`src/rtl/hazard_pkg.sv`:
```
// -----------------------------------------------------------------------------
// hazard_pkg
//  Shared types and instruction-field constants for the pipeline hazard
//  controller (hazard_stall_ctrl) and its divider busy tracker.
//  No ports. Configuration macro used by the top: HAZARD_PERF_EN.
// -----------------------------------------------------------------------------
package hazard_pkg;

   typedef enum logic {
      IDLE = 1'b0,
      BUSY = 1'b1
   } div_state_e;

   localparam logic [5:0] OP_RTYPE   = 6'b000000;
   localparam logic [5:0] FN_DIV     = 6'b011010;
   localparam logic [5:0] FN_DIVU    = 6'b011011;
   localparam logic [5:0] FN_MFHI    = 6'b010000;
   localparam logic [5:0] FN_MFLO    = 6'b010010;
   // Funct of the bubble (ADD r0,r0,r0) injected by the ID/EX stall.
   localparam logic [5:0] FN_NOP_ADD = 6'b100000;

   function automatic logic is_div(input logic [5:0] op, input logic [5:0] fn);
      return (op == OP_RTYPE) && ((fn == FN_DIV) || (fn == FN_DIVU));
   endfunction

   function automatic logic is_hilo_rd(input logic [5:0] op, input logic [5:0] fn);
      return (op == OP_RTYPE) && ((fn == FN_MFHI) || (fn == FN_MFLO));
   endfunction

endpackage

```
`src/rtl/div_busy_tracker.sv`:
```
// -----------------------------------------------------------------------------
// div_busy_tracker
//  Tracks whether HI/LO are still being produced by the divider. Goes BUSY
//  when a DIV/DIVU is in EX and returns to IDLE exactly DIV_LATENCY cycles
//  after the most recent one.
//  Ports:
//   CLK          in  clock, rising edge
//   RST_N        in  asynchronous reset, active low
//   i_div_in_ex  in  DIV/DIVU currently in EX
//   o_busy       out HI/LO not yet valid (state == BUSY)
// -----------------------------------------------------------------------------
module div_busy_tracker
   import hazard_pkg::*;
#(
   parameter int DIV_LATENCY = 32
) (
   input  logic CLK,
   input  logic RST_N,
   input  logic i_div_in_ex,
   output logic o_busy
);

   localparam int CNT_BITS = $clog2(DIV_LATENCY + 1);
   localparam logic [CNT_BITS-1:0] CNT_LOAD = CNT_BITS'(DIV_LATENCY);
   localparam logic [CNT_BITS-1:0] CNT_ONE  = CNT_BITS'(1);

   div_state_e          r_state, w_state_nxt;
   logic [CNT_BITS-1:0] r_cnt,   w_cnt_nxt;

   always_ff @(posedge CLK or negedge RST_N) begin
      if (!RST_N) begin
         r_state <= IDLE;
         r_cnt   <= '0;
      end else begin
         r_state <= w_state_nxt;
         r_cnt   <= w_cnt_nxt;
      end
   end

   always_comb begin
      w_state_nxt = r_state;
      w_cnt_nxt   = r_cnt;
      case (r_state)
         IDLE: begin
            if (i_div_in_ex) begin
               w_cnt_nxt   = CNT_LOAD;
               w_state_nxt = BUSY;
            end
         end
         BUSY: begin
            // A newer divide restarts the wait; otherwise count down and
            // leave on the last cycle of the latency window.
            if (i_div_in_ex) begin
               w_cnt_nxt = CNT_LOAD;
            end else if (r_cnt == CNT_ONE) begin
               w_cnt_nxt   = '0;
               w_state_nxt = IDLE;
            end else begin
               w_cnt_nxt = r_cnt - CNT_ONE;
            end
         end
         default: begin
            w_state_nxt = IDLE;
            w_cnt_nxt   = '0;
         end
      endcase
   end

   assign o_busy = (r_state == BUSY);

endmodule

```
`src/rtl/hazard_stall_ctrl.sv`:
```
// -----------------------------------------------------------------------------
// hazard_stall_ctrl
//  Pipeline hazard controller beside the ID stage. Produces the ID/EX bubble
//  (stall), PC and IF/ID load enables and the IF/ID flush. Handles load-use,
//  taken branch/jump redirect from EX and HI/LO reads while the divider is
//  still busy. Outputs are combinational (same-cycle response).
//  Optional macro HAZARD_PERF_EN: enables the saturating performance
//  counters; otherwise stall_cycles / flush_count are tied to zero.
//  Ports:
//   CLK, RST_N                       clock / async active-low reset
//   id_Read1, id_Read2               rs / rt of ID instruction
//   id_Uses1, id_Uses2               ID instruction reads rs / rt
//   id_Opcode, id_Funct              ID instruction opcode / funct
//   ex_MemRead                       EX instruction is a load
//   ex_Reg_Write_addr                EX destination register
//   ex_Opcode, ex_Funct              EX instruction opcode / funct
//   ex_redirect                      EX resolved a taken branch/jump
//   stall                            ID/EX loads NOP at next edge
//   PC_write, IFID_write             PC / IF/ID load enables
//   IFID_flush                       IF/ID loads NOP at next edge
//   stall_cycles, flush_count        performance counters
// -----------------------------------------------------------------------------
module hazard_stall_ctrl
   import hazard_pkg::*;
#(
   parameter int DIV_LATENCY = 32,
   parameter int CNT_W       = 16
) (
   input  logic             CLK,
   input  logic             RST_N,
   input  logic [4:0]       id_Read1,
   input  logic [4:0]       id_Read2,
   input  logic             id_Uses1,
   input  logic             id_Uses2,
   input  logic [5:0]       id_Opcode,
   input  logic [5:0]       id_Funct,
   input  logic             ex_MemRead,
   input  logic [4:0]       ex_Reg_Write_addr,
   input  logic [5:0]       ex_Opcode,
   input  logic [5:0]       ex_Funct,
   input  logic             ex_redirect,
   output logic             stall,
   output logic             PC_write,
   output logic             IFID_write,
   output logic             IFID_flush,
   output logic [CNT_W-1:0] stall_cycles,
   output logic [CNT_W-1:0] flush_count
);

   logic w_load_use;
   logic w_div_in_ex;
   logic w_hilo_rd;
   logic w_div_busy;
   logic w_hilo_wait;

   // r0 is never a real destination, so a load into r0 cannot create a hazard.
   assign w_load_use = ex_MemRead && (ex_Reg_Write_addr != 5'd0) &&
                       ((id_Uses1 && (id_Read1 == ex_Reg_Write_addr)) ||
                        (id_Uses2 && (id_Read2 == ex_Reg_Write_addr)));

   assign w_div_in_ex = is_div(ex_Opcode, ex_Funct);
   assign w_hilo_rd   = is_hilo_rd(id_Opcode, id_Funct);

   // Redirects do not touch the tracker: the divide in EX is older than the
   // branch and still commits.
   div_busy_tracker #(
      .DIV_LATENCY (DIV_LATENCY)
   ) u_div_busy (
      .CLK         (CLK),
      .RST_N       (RST_N),
      .i_div_in_ex (w_div_in_ex),
      .o_busy      (w_div_busy)
   );

   assign w_hilo_wait = w_hilo_rd && (w_div_busy || w_div_in_ex);

   always_comb begin
      stall      = 1'b0;
      IFID_flush = 1'b0;
      PC_write   = 1'b1;
      IFID_write = 1'b1;
      if (!RST_N) begin
         stall      = 1'b1;
         IFID_flush = 1'b1;
         PC_write   = 1'b0;
         IFID_write = 1'b0;
      end else if (ex_redirect) begin
         // Squash the wrong-path instructions in IF/ID and ID; PC takes target.
         stall      = 1'b1;
         IFID_flush = 1'b1;
      end else if (w_load_use || w_hilo_wait) begin
         // Hold IF/ID and PC, send a bubble into EX.
         stall      = 1'b1;
         PC_write   = 1'b0;
         IFID_write = 1'b0;
      end
   end

`ifdef HAZARD_PERF_EN
   logic [CNT_W-1:0] r_stall_cycles;
   logic [CNT_W-1:0] r_flush_count;

   always_ff @(posedge CLK or negedge RST_N) begin
      if (!RST_N) begin
         r_stall_cycles <= '0;
         r_flush_count  <= '0;
      end else begin
         if (stall && !ex_redirect && (r_stall_cycles != '1))
            r_stall_cycles <= r_stall_cycles + 1'b1;
         if (ex_redirect && (r_flush_count != '1))
            r_flush_count <= r_flush_count + 1'b1;
      end
   end

   assign stall_cycles = r_stall_cycles;
   assign flush_count  = r_flush_count;
`else
   assign stall_cycles = '0;
   assign flush_count  = '0;
`endif

endmodule

```
`config.mk`:
```
export PLATFORM = asap7
export DESIGN_NAME = hazard_stall_ctrl
export DESIGN_NICKNAME = d
export VERILOG_FILES = /design/src/rtl/hazard_pkg.sv /design/src/rtl/div_busy_tracker.sv /design/src/rtl/hazard_stall_ctrl.sv
export SDC_FILE = /design/constraint.sdc
export NUM_CORES = 1
export LEC_CHECK = 0
export ABC_AREA = 1
export ABC_CLOCK_PERIOD_IN_PS = 970
export BUFFER_PORTS_ARGS = -buffer_cell BUFx2_ASAP7_75t_R
export CAP_MARGIN = 40
export CORE_MARGIN = 0.5
export CORE_UTILIZATION = 46
export CORNER = WC
export DETAILED_ROUTE_END_ITERATION = 8
export HOLD_SLACK_MARGIN = 15.0
export MAX_ROUTING_LAYER = M5
export PLACE_DENSITY = 0.91
export SYNTH_ARGS = -nofsm -noshare
export SYNTH_HDL_FRONTEND = slang
export SYNTH_SLANG_ARGS = --single-unit
```
`constraint.sdc`:
```
# times in ps, capacitances in fF
create_clock -name CLK -period 970 [get_ports CLK]
set_clock_uncertainty 15 [all_clocks]
set_input_delay 242.5 -clock CLK [delete_from_list [all_inputs] [get_ports CLK]]
set_output_delay 242.5 -clock CLK [all_outputs]
set_load 2 [all_outputs]
```
==> flow_metrics.py <==
metrics = {
    "final_layout": {
        "drive_gt1_share_pct": 38.4,
        "final_area_um2": 18.3,
        "area_growth_pct": 28.2,
        "n_antenna_cell": 0,
        "final_nets": 223,
    },
    "sta": {
        "fmax_mhz": 1350,
        "tns_ps": 0,
        "slew_viol_final": 0,
        "rsz0062_at_grt": "no",
        "hold_viol": 0,
        "finalSetupViolCount": 0,
        "period_needed_ps": 741,
        "worst_slew_pin_slew_ps": 91.8,
        "slew_headroom_pct": 71.3,
        "timing.hold.ws_ps": 73.8,
        "finalCritPeriodShare_pct": 76.4,
    },
    "route": {
        "wl_m4_um": 20,
        "vias": 1002,
        "routed_wl_um": 217,
        "route.detailed.drc": 0,
        "first_pass_iters": 2,
        "avgRoutedWirePerCell_um": 1.00,
        "routed_via_density": 4.62,
        "route.m3.wl_um": 99,
        "drt-initial-drc-count": 14,
        "detail-route-antenna-nets": 0,
        "wl_m2_um": 71,
    },
    "outcome": {
        "status": "finished, final reports clean",
    },
    "worst_setup_path": {
        "cp_max_fo": 3,
        "cp-start-kind": "input port",
        "cp.required_ps": 713,
        "critPathKind": "in -> out",
        "critPathCaptureType": "primary output",
        "arrival_ps": 483,
        "crit_slowest_cell": "XNOR2x2",
        "critPathBufInv": 2,
        "cp_top_family": "simple AND/OR/NAND/NOR gates",
        "crit_chain": "BUFx2 -> XNOR2x2 -> NAND2x1 -> NOR3x1 -> NOR2x1 -> OAI21x1 -> AOI21x1 -> BUFx2",
        "path_common_cell": "BUFx2",
        "max_stage_delay_ps": 58,
    },
    "clock_tree": {
        "cts.sinks": 7,
        "postCtsSetupBuffers": 0,
        "cts_max_path_buffers": 2,
        "hold_buffers": 0,
        "cts_max_level": 1,
        "cts_buffers": 3,
        "clk_pin_slew_ps": 23,
        "cts_tree": "done",
        "cts-root-buf": "BUFx2",
        "clkLatencyLatePin_ps": 54,
        "ctsResizeCount": 0,
    },
    "synthesis": {
        "synthTopCellsByCount": "BUFx2 (33), INVx1 (14), NOR2x1 (11), NAND2x1 (10), DFFASRHQNx1 (7)",
        "yosys.cell_types.count": 24,
        "synth.area.top_cells": "DFFASRHQNx1 (19%), BUFx2 (17%), NOR2x1 (6.8%), NAND2x1 (6.1%), XNOR2x1 (6.1%)",
        "synth_comb_area_leader": "simple AND/OR/NAND/NOR gates",
        "postSynthCellCount": 123,
        "ys_async_sr_fraction_pct": 100,
        "synthSimpleGateAreaFrac_pct": 32.9,
        "synth_compound_area_share_pct": 9.62,
        "synth_top_area_cell": "DFFASRHQNx1",
        "yosysTopAreaCellShare_pct": 18.6,
        "syn_area_per_cell_um2": 0.116,
        "synth-seq-cells": 7,
        "synthAdderAreaFrac_pct": 0,
        "synth.most_common_cell": "BUFx2",
        "synth_area_um2": 14.2,
        "synth_xor_area_share_pct": 16.3,
        "yosysSeqAreaShare_pct": 18.6,
        "synthFlopType": "DFFASRHQNx1",
        "synth_warnings": 1,
    },
    "power_and_ir_drop": {
        "powerDensity_nw_per_um2": 1430,
        "p_leak_nw": 165,
        "ir_drop_v": 0.00123,
    },
    "hold_path": {
        "hold_class": "reg -> reg",
    },
    "global_routing": {
        "grt_max_degree": 9,
        "grt_overflow": 0,
        "grtUsageTotal_pct": 8.65,
        "grt_pass1_vias": 1045,
        "grt_pass1_wl_um": 375,
    },
    "place": {
        "portBuffers": 46,
        "place_area_um2": 18.0,
        "place_hpwl_um": 208,
        "gp_congestion": 0.528,
    },
    "die": {
        "fp.dieW_um": 6.56,
        "num_rows": 20,
        "core-area_um2": 29.7,
        "die_area_um2": 43.1,
        "start_util_pct": 47.9,
        "die_y_um": 6.56,
        "io_pins": 81,
    },
    "flow_run": {
        "cap_violations": 0,
    },
}
==> final timing paths <==
path | from | end | slack (ps) | cells past startpoint
max | ex_Reg_Write_addr[0] | PC_write | 229 | 8
min in group asynchronous | RST_N | u_div_busy.r_cnt[2] | 169 | 1
max in group asynchronous | RST_N | u_div_busy.r_cnt[5] | 754 | 1
min reg2reg | u_div_busy.r_cnt[4] | u_div_busy.r_cnt[4] | 74 | 1
max reg2reg | u_div_busy.r_cnt[0] | u_div_busy.r_cnt[5] | 634 | 6
min | u_div_busy.r_cnt[4] | u_div_busy.r_cnt[4] | 74 | 1
==> flip-flops by register name, indices dropped and copies added, names as in the netlist <==
| register | flops |
|---|---|
| u_div_busy.o_busy | 1 |
| u_div_busy.r_cnt | 6 |
==> per-layer routing <==
metal	vias up	global-route usage, %	share of wire, %
M7	-	-	0
M6	0	-	0
M5	0	5.20	12
M4	47	1.99	9.2
M3	88	12.3	46
M2	463	13.6	33
M1	404	-	-
==> cell families (layout without fill, tap and decap cells) <==
kind of cell / count (synthesis) / count (layout)
DFF: 7 / 7
xor gates and xnor gates: 14 / 14
buffers and inverters: 49 / 66
other: 2 / 39
and+or+nand+nor: 40 / 40
AOI/OAI and AO/OA: 11 / 11
==> area by class of cell <==
| class | instances | area [µm²] |
|---|---|---|
| fill | 180 | 11.5 |
| multi-input combinational | 65 | 8.37 |
| timing repair buffer | 46 | 3.35 |
| sequential | 7 | 2.65 |
| tie | 39 | 1.71 |
| tap | 40 | 1.17 |
| inverter | 16 | 0.729 |
| clock buffer | 4 | 0.292 |
==> metrics by stage <==
stage	cells	power (mW)	utilization, %	setup WS, ps
floorplan	160	0.0186	-	256
global placement	213	0.0204	60.4	229
detailed placement	213	0.0206	60.4	227
CTS	217	0.0263	61.4	227
global route	217	0.0272	61.4	217
finish	217	0.0262	61.4	229
==> report_power, final <==
group	internal [mW]	leakage [nW]	switching [mW]
Combinational	0.00612	147	0.00662
Clock	0.00323	3.77	0.00250
Sequential	0.00611	14.7	0.00142
==> layout by cell type, fill, tap and decap left out <==
master | Yosys | final
NAND3x1 | 4 | 4
INVx1 | 14 | 14
BUFx2 | 33 | 50
NOR2x2 | 1 | 1
AOI21x1 | 4 | 4
XNOR2x2 | 5 | 5
OR2x2 | 2 | 2
NAND2x1 | 10 | 10
INVx2 | 2 | 2
NAND2x2 | 2 | 2
NOR3x2 | 1 | 1
NOR3x1 | 4 | 4
NAND3x2 | 1 | 1
OAI22x1 | 3 | 3
XNOR2x1 | 5 | 5
OAI21x1 | 4 | 4
TIELOx1 | 1 | 32
AND3x1 | 1 | 1
XOR2x2 | 4 | 4
TIEHIx1 | 1 | 7
OR3x1 | 2 | 2
NOR2x1 | 11 | 11
AND4x1 | 1 | 1
DFFASRHQNx1 | 7 | 7
Note: power is estimated with default switching activity, not from simulation.
